File: src/rtl/uart_soc_pkg.sv
// Shared UART SoC constants: byte width, default word size and the idle timeout
// derived from the 100 MHz system clock.
package uart_soc_pkg;
  localparam int UART_BYTE_W            = 8;
  localparam int DEFAULT_BYTES_PER_WORD = 4;
  localparam int SYS_CLK_HZ             = 100_000_000;
  // 10 ms of line silence abandons a partial word
  localparam int DEFAULT_TIMEOUT_CYCLES = SYS_CLK_HZ / 100;

  function automatic int cnt_w(input int n);
    return (n < 2) ? 1 : $clog2(n);
  endfunction
endpackage

File: src/rtl/uart_rx_idle_timer.sv
// Idle down-counter: clr reloads, en counts down, expire pulses (combinationally)
// on the enabled cycle that would go below zero. CYCLES=0 disables it.
module uart_rx_idle_timer
  import uart_soc_pkg::*;
#(
  parameter int CYCLES = 16
) (
  input  logic clk_100MHz,
  input  logic rst,
  input  logic clr,
  input  logic en,
  output logic expire
);
  generate
    if (CYCLES == 0) begin : g_off
      assign expire = 1'b0;
    end else begin : g_cnt
      localparam int            W    = cnt_w(CYCLES);
      localparam logic [W-1:0]  LOAD = W'(CYCLES - 1);
      logic [W-1:0] cnt;

      // clr always wins, so a byte arriving on the expiry cycle suppresses the abort
      assign expire = en && !clr && (cnt == '0);

      always_ff @(posedge clk_100MHz or posedge rst) begin
        if (rst)                cnt <= '0;
        else if (clr || expire) cnt <= LOAD;
        else if (en)            cnt <= cnt - 1'b1;
      end
    end
  endgenerate
endmodule

File: src/rtl/uart_rx_word_assembler.sv
// Packs received UART bytes into words with a registered valid/ready output,
// inter-byte timeout abort and a sticky overflow flag for words dropped on stall.
module uart_rx_word_assembler
  import uart_soc_pkg::*;
#(
  parameter int BYTES_PER_WORD = DEFAULT_BYTES_PER_WORD,
  parameter int BYTE_W         = UART_BYTE_W,
  parameter int LSB_FIRST      = 0,
  parameter int TIMEOUT_CYCLES = DEFAULT_TIMEOUT_CYCLES
) (
  input  logic                                   clk_100MHz,
  input  logic                                   rst,
  input  logic                                   byte_valid,
  input  logic [BYTE_W-1:0]                      byte_data,
  output logic [BYTES_PER_WORD*BYTE_W-1:0]       word_data,
  output logic                                   word_valid,
  input  logic                                   word_ready,
  output logic [$clog2(BYTES_PER_WORD+1)-1:0]    byte_count,
  output logic                                   partial_abort,
  output logic                                   overflow,
  input  logic                                   clr_overflow
);
  localparam int             CW   = $clog2(BYTES_PER_WORD + 1);
  localparam logic [CW-1:0]  LAST = CW'(BYTES_PER_WORD - 1);

  logic [BYTES_PER_WORD-1:0][BYTE_W-1:0] asm_q, full;
  logic [CW-1:0] slot;
  logic          is_last, out_free, expire, timer_clr, timer_en;

  assign slot      = (LSB_FIRST != 0) ? byte_count : LAST - byte_count;
  assign is_last   = byte_valid && (byte_count == LAST);
  assign out_free  = !word_valid || word_ready;
  assign timer_clr = byte_valid || (byte_count == '0);
  assign timer_en  = (byte_count != '0);

  // assembly register with the incoming byte merged into its slot
  always_comb begin
    full       = asm_q;
    full[slot] = byte_data;
  end

  uart_rx_idle_timer #(.CYCLES(TIMEOUT_CYCLES)) u_idle (
    .clk_100MHz (clk_100MHz),
    .rst        (rst),
    .clr        (timer_clr),
    .en         (timer_en),
    .expire     (expire)
  );

  always_ff @(posedge clk_100MHz or posedge rst) begin
    if (rst) begin
      asm_q         <= '0;
      byte_count    <= '0;
      word_data     <= '0;
      word_valid    <= 1'b0;
      partial_abort <= 1'b0;
      overflow      <= 1'b0;
    end else begin
      partial_abort <= 1'b0;
      if (clr_overflow)              overflow   <= 1'b0;
      if (word_valid && word_ready)  word_valid <= 1'b0;
      if (byte_valid) begin
        if (is_last) begin
          byte_count <= '0;
          asm_q      <= '0;
          if (out_free) begin
            word_data  <= full;
            word_valid <= 1'b1;
          end else begin
            overflow   <= 1'b1;
          end
        end else begin
          asm_q      <= full;
          byte_count <= byte_count + 1'b1;
        end
      end else if (expire) begin
        byte_count    <= '0;
        asm_q         <= '0;
        partial_abort <= 1'b1;
      end
    end
  end
endmodule

File: config.mk
export PLATFORM = asap7
export DESIGN_NAME = uart_rx_word_assembler
export DESIGN_NICKNAME = d
export VERILOG_FILES = /design/src/rtl/uart_soc_pkg.sv /design/src/rtl/uart_rx_idle_timer.sv /design/src/rtl/uart_rx_word_assembler.sv
export SDC_FILE = /design/constraint.sdc
export NUM_CORES = 1
export LEC_CHECK = 0
export BUFFER_PORTS_ARGS = -buffer_cell BUFx2_ASAP7_75t_R
export CELL_PAD_IN_SITES_DETAIL_PLACEMENT = 1
export CELL_PAD_IN_SITES_GLOBAL_PLACEMENT = 1
export CORE_ASPECT_RATIO = 1.4
export CORE_MARGIN = 2.5
export CORE_UTILIZATION = 52
export CORNER = WC
export DETAILED_ROUTE_END_ITERATION = 8
export MAX_ROUTING_LAYER = M5
export PLACE_DENSITY_LB_ADDON = 0.1
export REMOVE_ABC_BUFFERS = 1
export SYNTH_ARGS = -nofsm -noshare
export SYNTH_HDL_FRONTEND = slang
export SYNTH_SLANG_ARGS = --single-unit
File: constraint.sdc
# times in ps, capacitances in fF
create_clock -name clk_100MHz -period 750 [get_ports clk_100MHz]
set_input_delay 37.5 -clock clk_100MHz [delete_from_list [all_inputs] [get_ports clk_100MHz]]
set_output_delay 37.5 -clock clk_100MHz [all_outputs]
set_load 2 [all_outputs]
==> flow_results.org, run 1 <==
** STA
- At the pin with the least slew margin, the transition time is 254.1 ps.
- Setup Total Neg Slack :: 0 ps
- Count of pins over their slew limit :: 0
- Worst hold margin :: 1.799 ps
- Final Critical Period :: 549.9 ps
- Unrepaired setup endpoints after global routing :: false
- Clock skew on the completed layout was measured at 6.412 ps.
- Final setup fails :: 0
- Of the available clock period, the critical path in the final layout requires 73.32%.
- Fmax achieved :: 1.819 GHz
- Headroom to the max-slew limit came out at 20.59%.
- The final count of hold timing violations is 0.

** Critical path
- Path length in cells of the critical path :: 4
- Worst setup path class :: reg2reg
- Type of element launching the critical path :: flop
- The largest single stage delay on the critical path is 151 ps.
- In this run the worst setup path terminates at word_data[4]$_DFFE_PP0P_.
- CP Data Arrival Time :: 618 ps
- STA classifies the critical path endpoint as a flop.
- The endpoint identified for the worst register-to-register timing path is word_data[4]$_DFFE_PP0P_.
- Worst r2r src :: byte_count[2]$_DFFE_PP0P_
- On the critical path, the stage with the largest delay is an instance of DFFASRHQNx1.
- The number of buffers and inverters on the critical path is 2.
- Critical Path Start :: byte_count[2]$_DFFE_PP0P_
- For flop-to-flop paths, the worst setup slack is 200 ps.
- The worst register-to-register path has a depth of 4.
- Maximum fanout along the worst path :: 19
- Critical Path, Cell by Cell :: INVx2 > OR5x1 > BUFx3 > AO21x1
- STA puts the critical path data required time at 819 ps.
- Family with the most delay on the worst path :: buffers and inverters

** Power
- Psw :: 123.7 uW
- Combinational cells account for 36.1% of the total power.
- The internal power of the cells totals 202.4 uW.
- Net switching is 37.86% of the power.
- In this run, flip-flops and latches consume 45.7% of the power.
- Total power for the finished layout comes to 326.8 uW.
- IR drop worst, VDD :: 1.444 mV
- The share of total power dissipated in the clock network is 18.1%.
- Power spread over the standard cell area amounts to 4429 mW/mm2.
- The analysis attributes to cell leakage a power of 0.6849 uW.

** Logic synthesis
- Most numerous cell in the Yosys netlist :: DFFASRHQNx1
- Cell count after synthesis :: 425
- For this run, the number of Yosys warnings is 1.
- After Yosys synthesis, XOR and XNOR cells account for 3.004% of the synthesized area.
- The number of different library cells used by synthesis comes to 33.
- Netlist Area Pre-Place :: 64.07 um2
- Summed over all instances, the cell type with the most area after synthesis is DFFASRHQNx1.
- Synthesized-area fraction occupied by adder cells :: 0%
- The share of the Yosys chip area taken by registers is 48.52%.
- Fraction of the mapped netlist area in compound gates :: 20.78%
- Main synth FF type :: DFFASRHQNx1
- Of all flip-flops after synthesis, the portion carrying an async set or reset was 100.0%.
- Proportion of netlist area held by the largest area contributor :: 48.52%
- By count the netlist is led by DFFASRHQNx1, INVx1, OAI21x1.
- Simple-Gate Fraction of Synth Area :: 18.82%
- After synthesis, the cell types taking the most area are DFFASRHQNx1, OAI21x1, AOI21x1.
- Synth Area per Inst :: 0.1507 um2
- Main combinational cell family by area after synthesis :: compound AO/OA/AOI/OAI gates
- In this run, synthesis produced a sequential element count of 82.

** Final layout
- Compared with the post-synthesis result, the final layout area differs by 15.18%.
- Diodes inserted :: 0
- Post-layout nets :: 567
- Fraction of final layout cells sized beyond drive strength 1 :: 27.91%

** CTS
- Post-CTS setup-driven buffer insertion count :: 0
- TritonCTS built the clock tree.
- Latest clock arrival within the worst-skew pair :: 94 ps
- TritonCTS sink count :: 82
- The tree is rooted in a BUFx4.
- CTS built an H-tree with a depth of 3.
- Counting the buffers created by CTS gives 9.
- Post-CTS clock slew at the launch and capture registers of the worst setup and hold paths :: 40 ps
- Gates resized during post-CTS repair numbered 0.
- Clock buffer depth :: 2

** Floorplanning
- The total area inside the core boundary comes to 118.6 um2.
- The die is 18.13 um tall.
- After floorplanning, the core was divided into 47 placement rows.
- Overall die width :: 14.38 um
- 51 I/O pins were placed.
- For this configuration, the core starts out at a cell density of 54.04%.
- The die covers 260.7 um2.

** Routing
- Across all layers, the routed design uses 4385 vias.
- In the routed design, unresolved DRC markers number 0.
- In this run the remaining antenna-violating nets after routing total 0.
- Total Wirelength :: 1375 um
- Dividing the detail-routed wire length by the instance count gives 2.106 um.
- Detailed-route vias per instance :: 6.715
- In this run, the number of DRC markers left after iteration 0 of detailed routing was 98.
- Before antenna repair, the detailed router went through 4 iterations.

** Run
- Maximum Capacitance Violations :: 0

** Worst hold path
- The min-delay analysis places its worst path in the category in2async.

** Placed design
- Gp weighted congestion :: 0.5922
- Summed over all nets, the half-perimeter wirelength after detailed placement is 1015 um.
- During placement, the flow inserted port buffers numbering 50.

** Global routing
- Congestion Overflow GR :: 0
- Maximum number of pins on one net before global-route repair :: 47
- In the global route stage, overall resource usage came out at 8.401%.
- The via count of the first global-routing pass came to 4267.
- Wire length of the first global-routing pass :: 2197 um

** Outcome
- Outcome :: completed
power groups by stage:
stage / sequential (uW) / clock (uW) / combinational (uW)
after floorplan: 150 / 0 / 83.4
after global placement: 151 / 0 / 117
after detailed placement: 152 / 0 / 119
after CTS: 150 / 60.5 / 121
after global routing: 152 / 63.4 / 126
final: 149 / 59.2 / 118
kinds of logic (layout without fill, tap and decap cells):
group | Yosys count | in the layout
AOI/OAI and AO/OA | 117 | 117
and+or+nand+nor | 124 | 124
other | 1 | 82
xor gates and xnor gates | 12 | 12
buffers and inverters | 89 | 142
DFF | 82 | 82
cells in the final DEF, fill, tap and decap left out, types with 11 or more instances in the layout:
cell type / n
NOR2x1: 17
AO21x1: 22
BUFx2: 64
AND2x2: 15
NAND2x1: 12
AND5x1: 13
TIEHIx1: 82
AOI21x1: 30
OR3x1: 11
OA211x2: 16
INVx1: 58
DFFASRHQNx1: 82
AND3x1: 22
OAI21x1: 34
tightest hold or removal path, cell delays in order:
cell and delay (ps):
BUFx2 23, BUFx2 29, INVx3 65
layout make-up:
| cell class | instances | area [um2] |
|---|---|---|
| well taps | 94 | 2.741 |
| repair buffers | 66 | 4.841 |
| tie cells | 82 | 3.587 |
| flip-flops and latches | 82 | 31.08 |
| inverters | 60 | 2.668 |
| clock inverters | 7 | 0.6561 |
| fillers | 891 | 44.76 |
| clock buffers | 9 | 0.9185 |
| multi-input cells | 253 | 27.29 |
worst min path at each step:
stage	from	endpoint	slack (ps)	depth (start not counted)
after detailed placement	clr_overflow	overflow$_DFF_PP0_	80	3
after floorplan	byte_valid	byte_count[0]$_DFFE_PP0P_	43	2
after global routing	byte_data[7]	asm_q[23]$_DFFE_PP0P_	0.9	4
final	rst	asm_q[18]$_DFFE_PP0P_	2	3
after CTS	rst	u_idle.g_cnt.cnt[2]$_DFF_PP0_	2	3
after global placement	clr_overflow	overflow$_DFF_PP0_	78	3
registers in the layout, summed over array words and instances (netlist names):
signal and flops:
asm_q 24, partial_abort 1, byte_count 3, word_valid 1
overflow 1, word_data 32, u_idle.g_cnt.cnt 20
routing by layer:
metal | up-vias | GRT usage (%) | wire [um]
M2 | 2525 | 13.08 | 485
M6 | 0 | - | 0
M7 | - | - | 0
M4 | 41 | 1.046 | 79
M1 | 1625 | - | -
M3 | 194 | 14.73 | 758
M5 | 0 | 2.133 | 52
repair_timing:
action                                 CTS  global route
hold buffers                            13             0
setup endpoints to repair                0             0
endpoints found under the hold margin   56             0
metrics by stage:
stage          utilization [%]  std cells  setup slack (ps)  cell area [um2]
3_3_place_gp             60.12        624             216.6            71.27
6_report                 62.24        653             200.1            73.79
5_1_grt                  62.24        653             184.5            73.79
3_5_place_dp             60.12        624             209.7            71.27
2_1_floorplan                -        477             189.6            64.60
4_1_cts                  62.24        653             205.7            73.79
No activity file was read; power rests on OpenSTA's default activity.
==> inputs of run 2 (changes only) <==
--- a/config.mk
+++ b/config.mk
@@ -10,7 +10,7 @@
 export CELL_PAD_IN_SITES_GLOBAL_PLACEMENT = 1
 export CORE_ASPECT_RATIO = 1.4
 export CORE_MARGIN = 2.5
-export CORE_UTILIZATION = 52
+export CORE_UTILIZATION = 44
 export CORNER = WC
 export DETAILED_ROUTE_END_ITERATION = 8
 export MAX_ROUTING_LAYER = M5
==> constraint.sdc (replaced) <==
# times in ps, capacitances in fF
create_clock -name clk_100MHz -period 500 [get_ports clk_100MHz]
set_input_delay 25 -clock clk_100MHz [delete_from_list [all_inputs] [get_ports clk_100MHz]]
set_output_delay 25 -clock clk_100MHz [all_outputs]
set_load 2 [all_outputs]
==> run 2 against run 1 <==
Wire length grew 3.9%. Critical path type unchanged. Register-to-register slack lost 140 ps. Sequential power grew 49%. Combinational power up 53%. Critical path depth unchanged. Critical endpoint is now word_data[25]$_DFFE_PP0P_. Power increased by 53%. Global-route usage down 0.66 points. Fmax grew 25%. First-iteration DRC count up 11%. Clock-buffer cell count is 4 higher. Worst setup slack worse by 140 ps.
==> flow_results.org, run 2 (synthesis results as in run 1) <==
** Power
- Power per cell area :: 6581 mW/mm2
- Leakage :: 0.7132 uW
- IR drop worst, VDD :: 2.260 mV

** CTS
- The number of clock buffers added by TritonCTS is 9.
- H-tree lvl count :: 3
- Clock latency on the worst-skew pair, taken at its later pin, is 93 ps.
- Post-CTS setup-driven buffer insertion count :: 0
- Clock-pin slew was measured on the worst setup and hold paths at 40 ps.
- Clock tree root driver cell :: BUFx4
- TritonCTS clock tree :: done
- Clock buffer depth :: 2
- Counting every sink on the clock net gives 82.

** Run
- Max-cap violations in this run came to 0.

** STA
- At the pin with the least slew margin, the transition time is 209.5 ps.
- The worst pin sits at a relative slew slack of 34.52%.
- Worst setup slack after layout :: 59.90 ps
- Unrepaired setup endpoints after global routing :: false
- Final setup fails :: 0
- Post-route clock skew :: 6.627 ps
- Number of endpoints with negative hold slack in the final report :: 0
- Fmax achieved :: 2.272 GHz
- Dividing the final minimum period by the clock period gives 88.02%.
- Count of pins over their slew limit :: 0
- Final Critical Period :: 440.1 ps

** Critical path
- CP Data Arrival Time :: 504 ps
- The largest individual stage delay along the critical path comes from the cell AND5x1.
- Worst stage delay on the critical path :: 146 ps
- Capture point of the worst reg-to-reg path :: word_data[25]$_DFFE_PP0P_
- Worst setup path class :: reg2reg
- Type of element launching the critical path :: flop
- Family with the most delay on the worst path :: simple AND/OR/NAND/NOR gates
- Traced cell by cell, the critical path runs through OR2x2 > AND5x1 > BUFx3 > OA21x2.
- In this run the worst path has a maximum fanout of 19.
- Data on the critical path is required at its endpoint by 564 ps.
- Critical path buffers and inverters :: 1
- For the worst flop-to-flop path, the logic depth is 4.
- The worst register-to-register path has a setup slack of 60 ps.
- Critical Path Sink Type :: flop
- In this run the critical register-to-register path is launched from word_valid$_DFF_PP0_.

** Floorplanning
- Total die area :: 293.0 um2
- Initial standard-cell utilization of the core :: 44.95%
- The die is 19.28 um tall.
- In this run the horizontal extent of the chip is 15.20 um.
- Core area :: 142.5 um2
- During I/O placement, the number of pins put on the boundary was 51.
- Row generation in the floorplan step produced 52 rows.

** Placed design
- Gp weighted congestion :: 0.5802
- Dpl cells :: 642
- Worst setup slack before clock tree synthesis :: 64.83 ps
- Detailed placement finished with a half-perimeter wire length of 1032 um.
- Port bufs :: 50

** Routing
- The routed design uses 93 um of M4 wire.
- The first routing iteration left 109 violations.
- Detailed-route vias per instance :: 6.457
- First-pass iteration count of the detailed router :: 4
- Wire segments on M3 add up to 779 um in the final route.
- In this run the remaining antenna-violating nets after routing total 0.
- Vias after detailed routing :: 4410
- In the final routing, the length of wire on M2 measures 509 um.
- The highest layer touched by signal routing is M5.
- After detailed routing, the number of remaining DRC violations is 0.
- Average detailed-routed wire length per instance :: 2.092 um
- Total Wirelength :: 1429 um

** Final layout
- The largest registers in the layout are word_data (32), asm_q (24), u_idle.g_cnt.cnt (20).
- 0 antenna diodes ended up in the layout.
- Commonest cells after routing, fill and taps aside :: BUFx2, DFFASRHQNx1, TIEHIx1
- Fraction of final layout cells sized beyond drive strength 1 :: 30.40%
- The register with the most flip-flops in the layout has 32 of them.
- Leaving out fill and tap cells, the most frequent cell in the layout is BUFx2.
- Layout Area Growth over Synthesis :: 18.25%
- Final standard cell count with taps included and fillers excluded :: 683
- Post-layout nets :: 587
- Register bank with the most flops :: word_data

** Global routing
- Global-route usage over all layers :: 7.740%
- Via count of the first global-routing pass :: 4289
- The first global-routing pass estimated 2248 um of wire.
- Congestion Overflow GR :: 0
- Entering global routing, the biggest net connects 48 pins.

** Worst hold path
- The worst hold path begins at byte_data[5].
- The worst hold path was traced through 4 stages.
- For hold timing, the worst endpoint is asm_q[13]$_DFFE_PP0P_.
- The min-delay analysis places its worst path in the category in2reg.

** Outcome
- The run finished with clean final reports.
==> run 2: how the worst max path moves through the flow <==
stage	from	endpoint	slack, ps	cells past startpoint
after floorplan	byte_count[0]$_DFFE_PP0P_	word_data[16]$_DFFE_PP0P_	-60	4
after global placement	word_valid$_DFF_PP0_	word_data[30]$_DFFE_PP0P_	73	4
after detailed placement	word_valid$_DFF_PP0_	word_data[29]$_DFFE_PP0P_	65	4
after CTS	word_valid$_DFF_PP0_	word_data[25]$_DFFE_PP0P_	59	4
after global routing	word_valid$_DFF_PP0_	word_data[25]$_DFFE_PP0P_	46	4
final	word_valid$_DFF_PP0_	word_data[25]$_DFFE_PP0P_	60	4
==> run 2: layout make-up <==
cell class,count,area (um2)
fillers,1013,66.78
flip-flops and latches,82,31.08
multi-input cells,253,27.29
repair buffers,86,6.386
tie cells,82,3.587
well taps,104,3.033
inverters,60,2.668
clock buffers,13,1.443
clock inverters,3,0.2624
==> run 2: metrics by stage <==
stage               util (%)  area (um2)  total power (uW)  TNS [ps]  hold WS (ps)
detailed placement     50.68       72.23             409.0         0         65.24
finish                 53.15       75.76             498.6         0         2.376
CTS                    53.05       75.61             504.6         0        0.3368
global placement       50.68       72.23             404.8         0         65.46
global route           53.15       75.76             520.5         0         1.286
floorplan                  -       64.60             350.2     -1252         30.62
==> run 2: repair_timing <==
item	in CTS	in global routing
gates resized for setup	0	0
hold buffers	23	2
endpoints found under the hold margin	62	2
==> run 2: per-layer routing <==
metal / up-vias / GRT usage (%)
M4: 44 / 1.186
M6: 0 / -
M7: - / -
M2: 2530 / 12.05
M5: 0 / 1.971
M3: 171 / 13.39
M1: 1665 / -
==> run 2: power breakdown <==
part	leakage (uW)	switching, uW	total [uW]	internal, uW
clock	0.0285	52.4	95.0	42.7
sequential	0.192	28.5	222	194
combinational	0.492	100	181	80.8
==> run 2: tightest hold or removal path, stage by stage <==
cell and delay, ps:
BUFx2 23, BUFx2 37, NAND2x1 24, OAI21x1 13
==> inputs of run 3 (changes only) <==
--- a/config.mk
+++ b/config.mk
@@ -10,7 +10,7 @@
 export CELL_PAD_IN_SITES_GLOBAL_PLACEMENT = 1
 export CORE_ASPECT_RATIO = 1.4
 export CORE_MARGIN = 2.5
-export CORE_UTILIZATION = 44
+export CORE_UTILIZATION = 30
 export CORNER = WC
 export DETAILED_ROUTE_END_ITERATION = 8
 export MAX_ROUTING_LAYER = M5
==> run 3 against run 2 <==
Worst setup slack better by 1.6 ps. Wire length up 8.6%. Die area is 32% higher. Register-to-register slack improved by 2 ps. Clock skew increased by 0.46 ps. Clock-buffer cell count decreased by 2. Cell count is 4.4% higher. Critical path depth stayed put. Fmax increased by 0.37%. Worst hold slack improved by 3.6 ps. First-iteration DRC count rose by 21%. Critical endpoint is now u_idle.g_cnt.cnt[9]$_DFF_PP0_. Largest cell class unchanged.
==> flow_results.org, run 3 (synthesis results as in run 1) <==
** Outcome
- Outcome :: completed

** Critical path
- Maximum fanout along the worst path :: 16
- Worst setup path class :: reg2reg
- Among all stages on the critical path, the largest delay is contributed by DFFASRHQNx1.
- CP Data Arrival Time :: 508 ps
- On the worst path, the slowest cell contributes a delay of 113 ps.
- For the worst setup path, the data required time is 570 ps.
- The signal on the critical path passes through AND5x2 > AND4x2 > AO21x2 > OR2x2.
- Type of element launching the critical path :: flop
- The worst setup path is captured at a flop.

** Floorplanning
- The floorplan step set the die height to 22.29 um.
- Total die area :: 386.7 um2
- Once the floorplan was initialized, standard cells occupied 30.59% of the core.
- For this design the top-level I/O count stands at 51.
- The floorplan step set the die width to 17.35 um.
- The total area inside the core boundary comes to 209.4 um2.
- The floorplan has 63 rows.

** Routing
- M4 WL post-DR :: 67 um
- Dividing the detail-routed wire length by the instance count gives 2.177 um.
- Wire segments on M3 add up to 803 um in the final route.
- Starting DRT DRC Count :: 132
- Total DRC errors in the routed layout :: 0
- The final layout contains routed wiring with a total length of 1552 um.
- For this block, wires on M2 add up to 628 um.
- Detailed-route vias per instance :: 6.286
- Remaining antenna violation count after routing :: 0
- Detailed routing inserted a total of 4482 vias.
- For this run, the detailed router's first-pass iteration total came to 4.

** Run
- Maximum Capacitance Violations :: 0

** CTS
- In this run the deepest clock path goes through 2 buffers.
- Post-cts resize count :: 0
- H-tree lvl count :: 3
- Counting the buffers created by CTS gives 9.
- The tree built by TritonCTS fans out to 82 sinks.
- Latest clock arrival within the worst-skew pair :: 97 ps
- Post-CTS clock slew at the launch and capture registers of the worst setup and hold paths :: 41 ps
- TritonCTS built the clock tree.
- Clock tree root driver cell :: BUFx4

** STA
- Post-route clock skew :: 7.086 ps
- The final critical path takes up 87.70% of the cycle.
- The final count of hold timing violations is 0.
- Unrepaired setup endpoints after global routing :: false
- Max transition margin :: 30.90%
- Final hold analysis gives a worst-case slack of 5.963 ps.
- Setup violations remaining at the end of the flow were counted as 0.
- Final Critical Period :: 438.5 ps
- Derived from the worst setup path, the maximum achievable clock frequency is 2.281 GHz.
- At the pin with the least slew margin, the transition time is 221.1 ps.
- After layout, the worst setup slack is 61.51 ps.
- The final max-slew violation count is 0.

** Final layout
- Register bank with the most flops :: word_data
- Top flop regs :: word_data (32), asm_q (24), u_idle.g_cnt.cnt (20)
- Layout Area Growth over Synthesis :: 20.30%
- The register with the most flip-flops in the layout has 32 of them.
- The library cell used most frequently in the layout, excluding fill and tap cells, is BUFx2.
- Commonest cells after routing, fill and taps aside :: BUFx2, DFFASRHQNx1, TIEHIx1
- 0 antenna diodes ended up in the layout.
- The post-route netlist has 31.35% of its cells at a drive strength greater than 1.
- At the end of the flow, the number of nets in the layout was 595.

** Global routing
- Maximum number of pins on one net before global-route repair :: 45
- Via count of the first global-routing pass :: 4216
- Wire length of the first global-routing pass :: 2406 um
- Global routing used 6.436% of the available tracks across all layers.
- Congestion Overflow GR :: 0

** Placed design
- HPWL after DPL :: 1091 um
- Port bufs :: 50
- Gp weighted congestion :: 0.5552
- Timing analysis after detailed placement gives a worst setup slack of 68.37 ps.

** Power
- Power per cell area :: 6516 mW/mm2
- In this run the static leakage power is 0.7256 uW.
- Overall power consumption after layout is estimated at 502.2 uW.
- IR drop worst, VDD :: 2.029 mV

** Worst hold path
- Worst min-delay path class :: in2reg
-- run 3: through the flow --
step                cell area, um2  util, %  setup TNS [ps]  cells
finish                       77.07    36.80               0    713
global route                 77.07    36.80               0    713
CTS                          76.92    36.73               0    711
detailed placement           73.15    34.93               0    667
global placement             73.15    34.93               0    667
floorplan                    64.60        -           -1252    477
-- run 3: layout make-up --
type                    count  area (um2)
tie cells                  82       3.587
repair buffers             94       7.028
fillers                  1249       132.4
inverters                  60       2.668
clock buffers              11       1.298
flip-flops and latches     82       31.08
clock inverters             5      0.4374
multi-input cells         253       27.29
well taps                 126       3.674
-- run 3: worst paths after layout --
| kind | slack [ps] | to | cells after the start | startpoint |
|---|---|---|---|---|
| max | 62 | u_idle.g_cnt.cnt[9]$_DFF_PP0_ | 4 | u_idle.g_cnt.cnt[6]$_DFF_PP0_ |
| min | 6 | asm_q[15]$_DFFE_PP0P_ | 4 | byte_data[7] |
| max reg2reg | 62 | u_idle.g_cnt.cnt[9]$_DFF_PP0_ | 4 | u_idle.g_cnt.cnt[6]$_DFF_PP0_ |
| min reg2reg | 82 | word_data[20]$_DFFE_PP0P_ | 1 | word_data[20]$_DFFE_PP0P_ |
| max in group asynchronous | 323 | word_data[8]$_DFFE_PP0P_ | 5 | rst |
| min in group asynchronous | 20 | u_idle.g_cnt.cnt[8]$_DFF_PP0_ | 4 | rst |
-- run 3: layer usage --
layer | vias up | part of all wire, % | GRT usage (%)
M4 | 42 | 4.3 | 1.084
M3 | 144 | 52 | 10.25
M1 | 1681 | - | -
M5 | 0 | 3.4 | 2.041
M2 | 2615 | 40 | 10.56
M7 | - | 0 | -
M6 | 0 | 0 | -
-- run 3: repair_timing --
action | in CTS | in global routing
endpoints found under the hold margin | 69 | 2
hold buffers | 28 | 2
setup buffers | 0 | 0
-- run 3: worst max-delay path: cells and delay by family (launching register included) --
kind             cells  cell delay, ps
flip-flops           1             113
AO/OA/AOI/OAI        1              75
AND/OR/NAND/NOR      3             216
-- run 3: report_power, final --
part / switching [uW] / internal, uW
clock network: 56.3 / 41.3
logic: 100 / 81.7
registers: 28.2 / 193
